`src/rtl/pong_game_ctrl.sv`:
```
// Game-sequencing controller for the Pong datapath: IDLE -> SERVE -> PLAY -> OVER.
// Gates/reloads the ball engine, counts paddle hits as score and tracks lives.
module pong_game_ctrl #(
    parameter int unsigned SERVE_FRAMES = 60,
    parameter int unsigned LIVES        = 3,
    parameter int unsigned LIVES_W      = 2,
    parameter int unsigned SCORE_W      = 8,
    parameter int unsigned MISS_Y       = 470,
    parameter int unsigned START_X      = 312,
    parameter int unsigned START_Y      = 232
) (
    input  logic               clk,
    input  logic               reset_n,
    input  logic               new_frame,
    input  logic               btn_start,
    input  logic               paddle_hit,
    input  logic [8:0]         ball_y,
    output logic               ball_run,
    output logic               ball_load,
    output logic [9:0]         load_x,
    output logic [8:0]         load_y,
    output logic               load_dir_x,
    output logic [SCORE_W-1:0] score,
    output logic [LIVES_W-1:0] lives,
    output logic [1:0]         state,
    output logic               game_over
);

    // A serve length of zero is treated as a one-frame serve.
    localparam int unsigned SERVE_LOAD = (SERVE_FRAMES == 0) ? 1 : SERVE_FRAMES;
    localparam int unsigned CNT_W      = $clog2(SERVE_LOAD + 1);

    localparam logic [CNT_W-1:0]   CNT_LOAD = CNT_W'(SERVE_LOAD);
    localparam logic [CNT_W-1:0]   CNT_ONE  = CNT_W'(1);
    localparam logic [LIVES_W-1:0] LIVES_L  = LIVES_W'(LIVES);
    localparam logic [LIVES_W-1:0] LIVES_1  = LIVES_W'(1);
    localparam logic [SCORE_W-1:0] SCORE_1  = SCORE_W'(1);
    localparam logic [8:0]         MISS_Y_L = 9'(MISS_Y);

    typedef enum logic [1:0] {
        S_IDLE  = 2'd0,
        S_SERVE = 2'd1,
        S_PLAY  = 2'd2,
        S_OVER  = 2'd3
    } state_t;

    state_t             state_q, state_d;
    logic [SCORE_W-1:0] score_q, score_d;
    logic [LIVES_W-1:0] lives_q, lives_d;
    logic [CNT_W-1:0]   cnt_q, cnt_d;
    logic               dir_q, dir_d;
    logic               load_q, load_d;
    logic               run_q, over_q;
    logic               btn_q;
    logic               start_edge;

    assign start_edge = btn_start & ~btn_q;

    // Next-state and datapath updates for the game sequencer.
    always_comb begin
        state_d = state_q;
        score_d = score_q;
        lives_d = lives_q;
        cnt_d   = cnt_q;
        dir_d   = dir_q;
        load_d  = 1'b0;
        case (state_q)
            S_IDLE, S_OVER: begin
                if (start_edge) begin
                    score_d = '0;
                    lives_d = LIVES_L;
                    cnt_d   = CNT_LOAD;
                    load_d  = 1'b1;
                    dir_d   = ~dir_q;
                    state_d = S_SERVE;
                end
            end
            S_SERVE: begin
                if (new_frame) begin
                    cnt_d = cnt_q - CNT_ONE;
                    if (cnt_q <= CNT_ONE) begin
                        state_d = S_PLAY;
                    end
                end
            end
            S_PLAY: begin
                if (paddle_hit && (score_q != '1)) begin
                    score_d = score_q + SCORE_1;
                end
                if (new_frame && (ball_y >= MISS_Y_L)) begin
                    if (lives_q == LIVES_1) begin
                        lives_d = '0;
                        state_d = S_OVER;
                    end else begin
                        lives_d = lives_q - LIVES_1;
                        cnt_d   = CNT_LOAD;
                        load_d  = 1'b1;
                        dir_d   = ~dir_q;
                        state_d = S_SERVE;
                    end
                end
            end
            default: state_d = S_IDLE;
        endcase
    end

    // State and output registers; reset clears everything including any pending load.
    always_ff @(posedge clk) begin
        if (!reset_n) begin
            state_q <= S_IDLE;
            score_q <= '0;
            lives_q <= LIVES_L;
            cnt_q   <= '0;
            dir_q   <= 1'b0;
            load_q  <= 1'b0;
            run_q   <= 1'b0;
            over_q  <= 1'b0;
            btn_q   <= 1'b0;
        end else begin
            state_q <= state_d;
            score_q <= score_d;
            lives_q <= lives_d;
            cnt_q   <= cnt_d;
            dir_q   <= dir_d;
            load_q  <= load_d;
            run_q   <= (state_d == S_PLAY);
            over_q  <= (state_d == S_OVER);
            btn_q   <= btn_start;
        end
    end

    assign ball_run   = run_q;
    assign ball_load  = load_q;
    assign load_x     = 10'(START_X);
    assign load_y     = 9'(START_Y);
    assign load_dir_x = dir_q;
    assign score      = score_q;
    assign lives      = lives_q;
    assign state      = state_q;
    assign game_over  = over_q;

endmodule

```
`config.mk`:
```
export PLATFORM = asap7
export DESIGN_NAME = pong_game_ctrl
export DESIGN_NICKNAME = d
export VERILOG_FILES = /design/src/rtl/pong_game_ctrl.sv
export SDC_FILE = /design/constraint.sdc
export NUM_CORES = 1
export LEC_CHECK = 0
export ABC_AREA = 1
export BUFFER_PORTS_ARGS = -buffer_cell BUFx2_ASAP7_75t_R
export CORE_UTILIZATION = 57
export CORNER = BC
export CTS_CLUSTER_SIZE = 20
export DETAILED_ROUTE_END_ITERATION = 7
export PLACE_DENSITY = 0.95
export SYNTH_ARGS = -nofsm -noshare
export SYNTH_HDL_FRONTEND = slang
export SYNTH_SLANG_ARGS = --single-unit
export TNS_END_PERCENT = 10
```
`constraint.sdc`:
```
# times in ps, capacitances in fF
create_clock -name clk -period 420 [get_ports clk]
set_input_delay 21 -clock clk [delete_from_list [all_inputs] [get_ports clk]]
set_output_delay 21 -clock clk [all_outputs]
set_load 1 [all_outputs]
```
==> results by group, run 1 <==
Global routing
  – Via count of the first global-routing pass: 1,504
  – Pin count of the biggest net entering global routing: 18
  – Global route total overflow: 0
  – First-pass GRT wire length: approximately 620 um
  – Overall routing resource usage: 6.92%

Final layout
  – N_diodes: 0
  – Post-route cell area: 25.6 um2
  – P&R area growth vs syn: 13.6%
  – Final #Nets: around 230
  – Highest-count cells in the layout ignoring fill and taps: BUFx2_ASAP7_75t_R, INVx1_ASAP7_75t_R, DFFHQNx1_ASAP7_75t_R, AOI21x1_ASAP7_75t_R, NOR2x1_ASAP7_75t_R
  – Core occupancy in the finished layout: 65.9%
  – Share of layout cells above drive strength 1: 28.0%
  – Area used by sequential logic in the layout: 6.71 um2
  – Most common library cell in the layout ignoring fill and taps: BUFx2_ASAP7_75t_R
  – Fillcell total: 217
  – Number of standard cells in the layout, taps in and fillers out: 264
  – Combined area of the multi-input logic cells: 12.6 um2

Worst setup path
  – Family with the most delay on the worst path: compound AO/OA/AOI/OAI gates
  – Endpoint of the worst register-to-register path: cnt_q[0]
  – Critical Path Source: state[0]
  – Number of buffer and inverter instances along the worst setup path: 2
  – R2r startpoint: state[0]
  – Critical path, cell by cell: INVx4 -> NOR2x2 -> INVx4 -> AND3x2 -> AOI21x1 -> AO21x1 -> AOI21x1
  – Cell with the largest stage delay on the worst path: DFFHQNx1_ASAP7_75t_R
  – Critical setup path kind: reg -> reg
  – Crit-path max FO: 10
  – Data arrival time of the critical path: 257 ps
  – Crit start category: register
  – Worst reg-to-reg setup slack: 187 ps
  – Data required time of the critical path: ~440 ps
  – Critical Path End Type: register
  – Largest incremental delay on the critical path: slightly below 60 ps
  – R2R depth: 7

Synthesis
  – Post-Syn Instances: 187
  – Yosys reg bits: 23
  – Fraction of post-synthesis cell area in the top cell type by area: 29.7%
  – YS warnings: 1
  – Proportion of synthesized chip area in sequential cells: about 30%
  – Total standard cell area after synthesis: 22.6 um2
  – Dominant cell type by area after synthesis: DFFHQNx1_ASAP7_75t_R
  – Number of distinct library cells after synthesis: 25
  – Per-instance average area after synthesis: 0.121 um2
  – Leading post-synthesis cells by cell area: DFFHQNx1_ASAP7_75t_R, AOI21x1_ASAP7_75t_R, NAND3x1_ASAP7_75t_R

Routing
  – Remaining routing DRC violations: 0
  – Total via count after detailed routing: 1,517
  – Initial DRC Count: 5
  – Final routed wirelength across all metal layers: 364 um
  – Number of nets with antenna violations after routing: 0
  – Routed length per instance: 1.38 um
  – Via density per instance: 5.75
  – Initial DRT Pass Iterations: 2

Die
  – Initial core utilization: 58.0%
  – Count of standard-cell rows: 23
  – Floorplan die height: 8.29 um
  – Die Area: 68.7 um2
  – X dimension of the die: a little over 8 um
  – I/O pin count: 49
  – Core area: 38.9 um2

Placement
  – PortBufs: 28
  – Total instance count after detailed placement: approximately 260
  – Post-place instance area: 25.0 um2
  – Half-perimeter wire length after detailed placement: 294 um
  – Place WS: about 190 ps
  – GP Congestion: between 0.5 and 0.6

Clock network
  – CTS buffer count: 3
  – Count of clock tree sinks: 23
  – Clock-pin transition on the worst setup and hold timing paths: 30 ps
  – Number of levels in the clock H-tree: 1
  – Insertion delay of the later-clocked pin in the worst-skew pair: around 36 ps
  – Post-CTS Setup Inserts: 0
  – Clock tree root buffer cell: BUFx2_ASAP7_75t_R
  – TritonCTS clock tree: done
  – Clock tree buffer depth: 2

Worst hold path
  – Cells on Worst Hold Path: 3
  – End point of the worst hold path: state[0]
  – Hold path startpoint: reset_n
  – Hold crit path type: in -> reg

Timing
  – Setup tns final: 0 ps
  – Slack of the critical path: around 190 ps
  – Setup clock skew after layout: approximately 3.7 ps
  – Worst hold-check slack: 12.6 ps
  – Ratio of final minimum period to clock period: 55.5%
  – Slew of the pin with the lowest slew margin: 133 ps
  – Max-slew violation total from the final report: 0
  – Number of failing hold endpoints at the final stage: 0
  – Relative max-transition margin: 58.4%
  – Final-report setup violation count: 0
  – Upper clock frequency limit: 4290 MHz
  – Setup repair after global routing missed its margin: no
  – Final critical-path required period: 233 ps

Pwr
  – Leakage power: 15.0 nW
  – PwrDens: 7530 mW/mm2
  – Total chip power: 0.193 mW
  – Worst IR drop on VDD: 2.86 mV

Job
  – Total of max-cap violations: 0

Run status
  – Status: finished clean
-- synthesized netlist by cell type (all sizes together) --
| library cell | n |
|---|---|
| NOR2 | 17 |
| OAI21 | 14 |
| XOR2 | 6 |
| INV | 28 |
| AND2 | 8 |
| NAND3 | 13 |
| BUF | 21 |
| TIELO | 1 |
| AND3 | 7 |
| NOR3 | 2 |
| TIEHI | 1 |
| AND4 | 1 |
| AO21 | 9 |
| NAND2 | 10 |
| OA21 | 5 |
| OR2 | 1 |
| DFFHQN | 23 |
| AOI21 | 20 |
-- routing by layer --
metal | routed length, um | GRT usage [%] | part of all wire (%) | up-vias
M1 | - | - | - | 624
M2 | 123 | 12.9 | 34 | 777
M3 | 175 | 14.1 | 48 | 87
M4 | 36 | 3.17 | 9.9 | 29
M5 | 28 | 3.78 | 7.7 | 0
M6 | 0 | 0 | 0 | 0
M7 | 0 | 0 | 0 | -
-- where the power goes --
part	internal (mW)	switching [mW]
registers	0.0883	0.00564
logic	0.0213	0.0259
clock network	0.0259	0.0258
total	0.136	0.0573
-- state kept, by name (all words and copies together) (netlist names) --
register	cells
btn_q	1
state	2
cnt_q	6
score	8
ball_run	1
lives	2
ball_load	1
game_over	1
load_dir_x	1
-- worst reg2reg max path, delay by kind of cell, from the launching register on --
family,cells,stage delay (ps)
AOI/OAI and AO/OA,3,72
and+or+nand+nor,2,61
DFF,1,58
buffers and inverters,2,30
-- repair_timing --
item                      4_1_cts  5_1_grt
gates resized for setup         0        0
hold buffers                    3        0
hold endpoints to repair        2        0
-- final cells by class --
type,instances,share of cell area (%)
clock buffer,4,1.76
inverter,28,5.52
multi-input combinational,113,49.3
sequential,23,26.2
tap,46,5.23
tie,19,3.24
timing repair buffer,31,8.82
-- worst max-delay path by stage --
stage,to,slack (ps),cells after the start
floorplan,cnt_q[4],219,8
global placement,cnt_q[4],194,7
detailed placement,cnt_q[4],193,7
CTS,cnt_q[0],190,7
global route,cnt_q[0],182,7
finish,cnt_q[0],187,7
-- logic make-up after synthesis --
logic type	synth area share, %
buffers and inverters	13.9
and+or+nand+nor	28.4
other	0.388
xor gates and xnor gates	4.27
DFF	29.7
AOI/OAI and AO/OA	23.3
(Power assumes the default switching activity.)
==> inputs of run 2 (changes only) <==
--- a/config.mk
+++ b/config.mk
@@ -7,11 +7,11 @@
 export LEC_CHECK = 0
 export ABC_AREA = 1
 export BUFFER_PORTS_ARGS = -buffer_cell BUFx2_ASAP7_75t_R
-export CORE_UTILIZATION = 57
+export CORE_UTILIZATION = 48
 export CORNER = BC
 export CTS_CLUSTER_SIZE = 20
 export DETAILED_ROUTE_END_ITERATION = 7
-export PLACE_DENSITY = 0.95
+export PLACE_DENSITY = 0.89
 export SYNTH_ARGS = -nofsm -noshare
 export SYNTH_HDL_FRONTEND = slang
 export SYNTH_SLANG_ARGS = --single-unit
==> constraint.sdc (replaced) <==
# times in ps, capacitances in fF
create_clock -name clk -period 190 [get_ports clk]
set_input_delay 9.5 -clock clk [delete_from_list [all_inputs] [get_ports clk]]
set_output_delay 9.5 -clock clk [all_outputs]
set_load 1 [all_outputs]
==> run 2 against run 1 <==
  * Clock power up 120%
  * Combinational power up 140%
  * Routed wire length up 0.55%
  * Global-route usage down 0.66 points
  * Utilization down 6.9 points
  * Non-clock buffer count up 12
  * Hold slack worse by 11 ps
  * Register-to-register slack worse by 180 ps
  * Highest routed layer unchanged
==> results by group, run 2 (same netlist as run 1, synthesis figures left out) <==
Routing
  – Length of routed M4 wiring: about 43 um
  – Initial DRT Pass Iterations: 2
  – Top routing layer in use: M5
  – Routed length per instance: 1.31 um
  – Sum of M3 wire segment lengths after detailed routing: 172 um
  – Number of nets with antenna violations after routing: 0
  – Wl on M2: ~130 um
  – Initial DRC Count: 21
  – Remaining routing DRC violations: 0
  – Via density per instance: 5.55
  – Final routed wirelength across all metal layers: around 370 um
  – Total via count after detailed routing: 1,553

Pwr
  – Leakage power: around 17 nW
  – PwrDens: 16,100 mW/mm2
  – Total chip power: 0.436 mW
  – Worst IR drop on VDD: 3.72 mV

Timing
  – Slew of the pin with the lowest slew margin: 85.2 ps
  – Final critical-path required period: 184 ps
  – Ratio of final minimum period to clock period: 97.1%
  – Setup repair after global routing missed its margin: no
  – Final-report setup violation count: 0
  – Number of failing hold endpoints at the final stage: 0
  – Setup clock skew after layout: 3.52 ps
  – Relative max-transition margin: ~73%
  – Upper clock frequency limit: 5420 MHz
  – Max-slew violation total from the final report: 0

Worst setup path
  – Crit start category: register
  – Number of buffer and inverter instances along the worst setup path: 2
  – Data required time of the critical path: 215 ps
  – Worst reg-to-reg setup slack: 6 ps
  – Crit-path max FO: 8
  – Family with the most delay on the worst path: flip-flops
  – Critical Path End Type: register
  – Cell with the largest stage delay on the worst path: DFFHQNx2_ASAP7_75t_R
  – Critical setup path kind: reg -> reg
  – Largest incremental delay on the critical path: around 58 ps
  – Data arrival time of the critical path: 209 ps
  – Critical path, cell by cell: INVx4 -> NOR2x2 -> INVx4 -> AND3x4 -> AOI21x1 -> AO21x1 -> AOI21x1

Clock network
  – TritonCTS clock tree: done
  – Clock tree buffer depth: 2
  – Clock tree root buffer cell: BUFx2_ASAP7_75t_R
  – Count of clock tree sinks: 23
  – CTS buffer count: 3
  – Insertion delay of the later-clocked pin in the worst-skew pair: 36 ps
  – Number of levels in the clock H-tree: 1
  – Clock-pin transition on the worst setup and hold timing paths: 29 ps

Die
  – Initial core utilization: 49.1%
  – Floorplan die height: 8.85 um
  – X dimension of the die: 8.85 um
  – Count of standard-cell rows: 25
  – Die Area: 78.4 um2
  – Core area: 45.9 um2
  – I/O pin count: 49

Placement
  – GP Congestion: 0.510
  – PortBufs: 28
  – Half-perimeter wire length after detailed placement: 302 um

Final layout
  – Core occupancy in the finished layout: about 60%
  – Most common library cell in the layout ignoring fill and taps: BUFx2_ASAP7_75t_R
  – Flip-flop count of the largest register after layout: 8
  – Fillcell total: 253
  – N_diodes: 0
  – P&R area growth vs syn: 20.1%
  – Share of layout cells above drive strength 1: 33.0%
  – Highest-count cells in the layout ignoring fill and taps: BUFx2_ASAP7_75t_R, INVx1_ASAP7_75t_R, DFFHQNx1_ASAP7_75t_R, AOI21x1_ASAP7_75t_R, NOR2x1_ASAP7_75t_R
  – Final #Nets: 245

Global routing
  – Pin count of the biggest net entering global routing: 14
  – First-pass GRT wire length: 642 um
  – Overall routing resource usage: between 6 and 7%
  – Via count of the first global-routing pass: 1,612
  – Global route total overflow: 0

Run status
  – Status: finished clean

Job
  – Total of max-cap violations: 0

Worst hold path
  – Hold crit path type: in -> reg
## run 2: cell types whose count changed in the layout (fill, tap and decap cells not counted)
cell and delta:
BUFx3_ASAP7_75t_R +9, BUFx6f_ASAP7_75t_R +2, DFFHQNx1_ASAP7_75t_R -2, DFFHQNx2_ASAP7_75t_R +2, AND3x2_ASAP7_75t_R -1, AND3x4_ASAP7_75t_R +1, BUFx2_ASAP7_75t_R +1, NAND2x1_ASAP7_75t_R -1
NAND2x2_ASAP7_75t_R +1
## run 2: final cells by class
class                   instances  area (um2)  share of cell area (%)
inverters                      28        1.41                    5.22
multi-input cells             113        12.8                    47.2
tie cells                      19       0.831                    3.07
well taps                      50        1.46                    5.38
repair buffers                 43        3.41                    12.6
flip-flops and latches         23        6.74                    24.9
clock buffers                   4       0.452                    1.67
## run 2: final timing paths
check,depth (start not counted),end,from
min,3,state[0],reset_n
max reg2reg,7,cnt_q[0],state[0]
min reg2reg,1,lives[0],lives[0]
max,7,cnt_q[0],state[0]
## run 2: repair_timing
| item | 4_1_cts | 5_1_grt |
|---|---|---|
| resized for setup | 0 | 0 |
| endpoints found under the hold margin | 4 | 0 |
| setup endpoints to repair | 0 | 2 |
| hold buffers | 4 | 0 |
| setup buffers | 0 | 1 |
## run 2: per-stage QoR
| stage | setup TNS [ps] | instance area, um2 | worst slack (ps) | instances | hold slack, ps |
|---|---|---|---|---|---|
| floorplan | -17.4 | 23.5 | -3.32 | 204 | 11.7 |
| global placement | 0 | 26.2 | 7.47 | 271 | 25.4 |
| detailed placement | 0 | 26.2 | 3.07 | 271 | 25.4 |
| CTS | 0 | 26.9 | 6.63 | 279 | 1.52 |
| global route | 0 | 27.1 | 1.50 | 280 | 1.93 |
| finish | 0 | 27.1 | 5.53 | 280 | 1.74 |
## run 2: routing by layer
layer	vias up	GRT usage, %
M1	648	-
M2	800	12.3
M3	79	12.2
M4	26	3.25
M5	0	2.85
M6	0	0
M7	-	0
## run 2: worst register-to-register path: stages, from the launching register on
cell	delay (ps)
DFFHQNx2_ASAP7_75t_R	58
INVx4_ASAP7_75t_R	12
NOR2x2_ASAP7_75t_R	14
INVx4_ASAP7_75t_R	8
AND3x4_ASAP7_75t_R	23
AOI21x1_ASAP7_75t_R	23
AO21x1_ASAP7_75t_R	27
AOI21x1_ASAP7_75t_R	9
## run 2: report_power, final
group / internal (mW) / switching [mW] / total, mW / leakage (nW)
Combinational: 0.0529 / 0.0588 / 0.112 / 12.5
Clock: 0.0573 / 0.0584 / 0.116 / 0.359
Sequential: 0.196 / 0.0125 / 0.208 / 3.76
==> inputs of run 3 (changes only) <==
==> constraint.sdc (replaced) <==
# times in ps, capacitances in fF
create_clock -name clk -period 190 [get_ports clk]
set_input_delay 0 -clock clk [delete_from_list [all_inputs] [get_ports clk]]
set_output_delay 0 -clock clk [all_outputs]
set_load 1 [all_outputs]
==> run 3 against run 2 <==
  * Utilization rose by 0.22 points
  * Worst setup slack improved by 2.9 ps
  * First-iteration DRC count fell by 33%
  * Design area rose by 0.38%
  * Sequential power barely moved
  * Sequential share of layout area fell by 0.093 points
  * Count of clock-buffer cells in the layout did not move
  * Largest cell class unchanged
  * Highest routed layer unchanged
==> results by group, run 3 (same netlist as run 1, synthesis figures left out) <==
Placement
  – PortBufs: 28
  – Total instance count after detailed placement: 271
  – Post-place instance area: 26.2 um2
  – GP Congestion: 0.505
  – Half-perimeter wire length after detailed placement: 301 um

Worst hold path
  – Hold crit path type: in -> reg

Clock network
  – CTS buffer count: 3
  – Clock tree buffer depth: 2
  – Number of levels in the clock H-tree: 1
  – TritonCTS clock tree: done
  – Count of clock tree sinks: 23
  – Clock tree root buffer cell: BUFx2_ASAP7_75t_R
  – Insertion delay of the later-clocked pin in the worst-skew pair: 35 ps
  – Clock-pin transition on the worst setup and hold timing paths: approximately 28 ps
  – Resized Gates After CTS: 0

Routing
  – Via density per instance: roughly 5.6
  – Initial DRC Count: 14
  – Total via count after detailed routing: about 1,600
  – Routed length per instance: 1.28 um
  – Remaining routing DRC violations: 0
  – Number of nets with antenna violations after routing: 0
  – Initial DRT Pass Iterations: 2
  – Final routed wirelength across all metal layers: 364 um

Worst setup path
  – Data required time of the critical path: 214 ps
  – Data arrival time of the critical path: 205 ps
  – Critical Path End Type: register
  – Crit-path max FO: 7
  – Critical setup path kind: reg -> reg
  – Crit start category: register

Global routing
  – M2 usage: 12.6%
  – M3 Resource Use GR: 11.7%
  – Overall routing resource usage: 6.16%
  – Via count of the first global-routing pass: 1,632
  – Global route total overflow: 0
  – Busiest metal layer after global routing: M2
  – First-pass GRT wire length: roughly 630 um
  – Routing usage on M4: 2.98%
  – Pin count of the biggest net entering global routing: 13

Timing
  – Ratio of final minimum period to clock period: 95.6%
  – Final-report setup violation count: 0
  – Final critical-path required period: 182 ps
  – Slew of the pin with the lowest slew margin: between 80 and 90 ps
  – Number of failing hold endpoints at the final stage: 0
  – Max-slew violation total from the final report: 0
  – Setup repair after global routing missed its margin: no
  – Relative max-transition margin: 74.4%
  – Setup clock skew after layout: around 2.7 ps
  – Upper clock frequency limit: 5510 MHz

Job
  – Total of max-cap violations: 0

Die
  – Core area: roughly 46 um2
  – Initial core utilization: 49.1%
  – Die Area: 78.4 um2
  – X dimension of the die: between 8 and 9 um
  – Floorplan die height: 8.85 um
  – Count of standard-cell rows: 25
  – I/O pin count: 49

Run status
  – Status: finished clean

Final layout
  – Most common library cell in the layout ignoring fill and taps: BUFx2_ASAP7_75t_R
  – N_diodes: 0
  – Number of standard cells in the layout, taps in and fillers out: between 200 and 300
  – Flip-flop count of the largest register after layout: 8
  – Highest-count cells in the layout ignoring fill and taps: BUFx2_ASAP7_75t_R, INVx1_ASAP7_75t_R, DFFHQNx1_ASAP7_75t_R, AOI21x1_ASAP7_75t_R, NOR2x1_ASAP7_75t_R
  – P&R area growth vs syn: 20.6%
  – Final #Nets: 249
  – Post-route cell area: 27.2 um2
  – Share of layout cells above drive strength 1: 34.2%

Pwr
  – Worst IR drop on VDD: between 4 and 5 mV
  – PwrDens: between 10,000 and 15,000 mW/mm2
  – Leakage power: 16.5 nW
-- run 3: cell count changes in the layout (fill, tap and decap cells not counted), sizes merged --
cell / before / now
BUF: 47 / 51
-- run 3: path summary, 6_finish.rpt --
kind	start	endpoint	slack, ps	cells past startpoint
worst max register to register	state[0]	cnt_q[0]	8	8
worst max-delay path	state[0]	cnt_q[0]	8	8
worst min register to register	lives[0]	lives[0]	40	1
worst min-delay path	btn_start	btn_q	11	5
-- run 3: critical path: stages (launching register included) --
cell and delay (ps):
DFFHQNx2_ASAP7_75t_R 56, INVx4_ASAP7_75t_R 10, NOR2x2_ASAP7_75t_R 14, INVx4_ASAP7_75t_R 6, AND3x4_ASAP7_75t_R 20, AOI21x1_ASAP7_75t_R 24, BUFx3_ASAP7_75t_R 20, NAND3x1_ASAP7_75t_R 7
AOI21x1_ASAP7_75t_R 8
-- run 3: metal layers --
layer  vias up  wire length, um
M1         656                -
M2         816              137
M3          77              163
M4          28               40
M5           0               23
M6           0                0
M7           -                0
-- run 3: report_power, final --
| part | internal, mW | switching, mW | leakage [nW] | total [mW] |
|---|---|---|---|---|
| clock | 0.0283 | 0.0553 | 0.174 | 0.0836 |
| sequential | 0.196 | 0.0125 | 3.76 | 0.208 |
| combinational | 0.0560 | 0.0602 | 12.5 | 0.116 |
-- run 3: metrics by stage --
stage | TNS [ps] | hold slack [ps] | utilization, % | power, mW | setup WS (ps)
2_1_floorplan | -17.4 | 2.15 | - | 0.314 | -3.32
3_3_place_gp | 0 | 16.0 | 57.0 | 0.324 | 9.13
3_5_place_dp | 0 | 16.1 | 57.0 | 0.325 | 5.07
4_1_cts | 0 | 11.0 | 58.6 | 0.405 | 6.86
5_1_grt | 0 | 10.1 | 59.2 | 0.421 | 0.350
6_report | 0 | 11.0 | 59.2 | 0.408 | 8.40
-- run 3: repair_timing --
action                                 4_1_cts  5_1_grt
endpoints found under the hold margin        4        0
setup buffers                                0        3
hold buffers                                 6        0
setup endpoints to repair                    0        1
-- run 3: cell type report --
class	count	area (um2)
inverter	28	1.41
sequential	23	6.74
tap	50	1.46
timing repair buffer	47	3.67
fill	270	18.7
clock buffer	4	0.292
multi-input combinational	113	12.8
tie	19	0.831
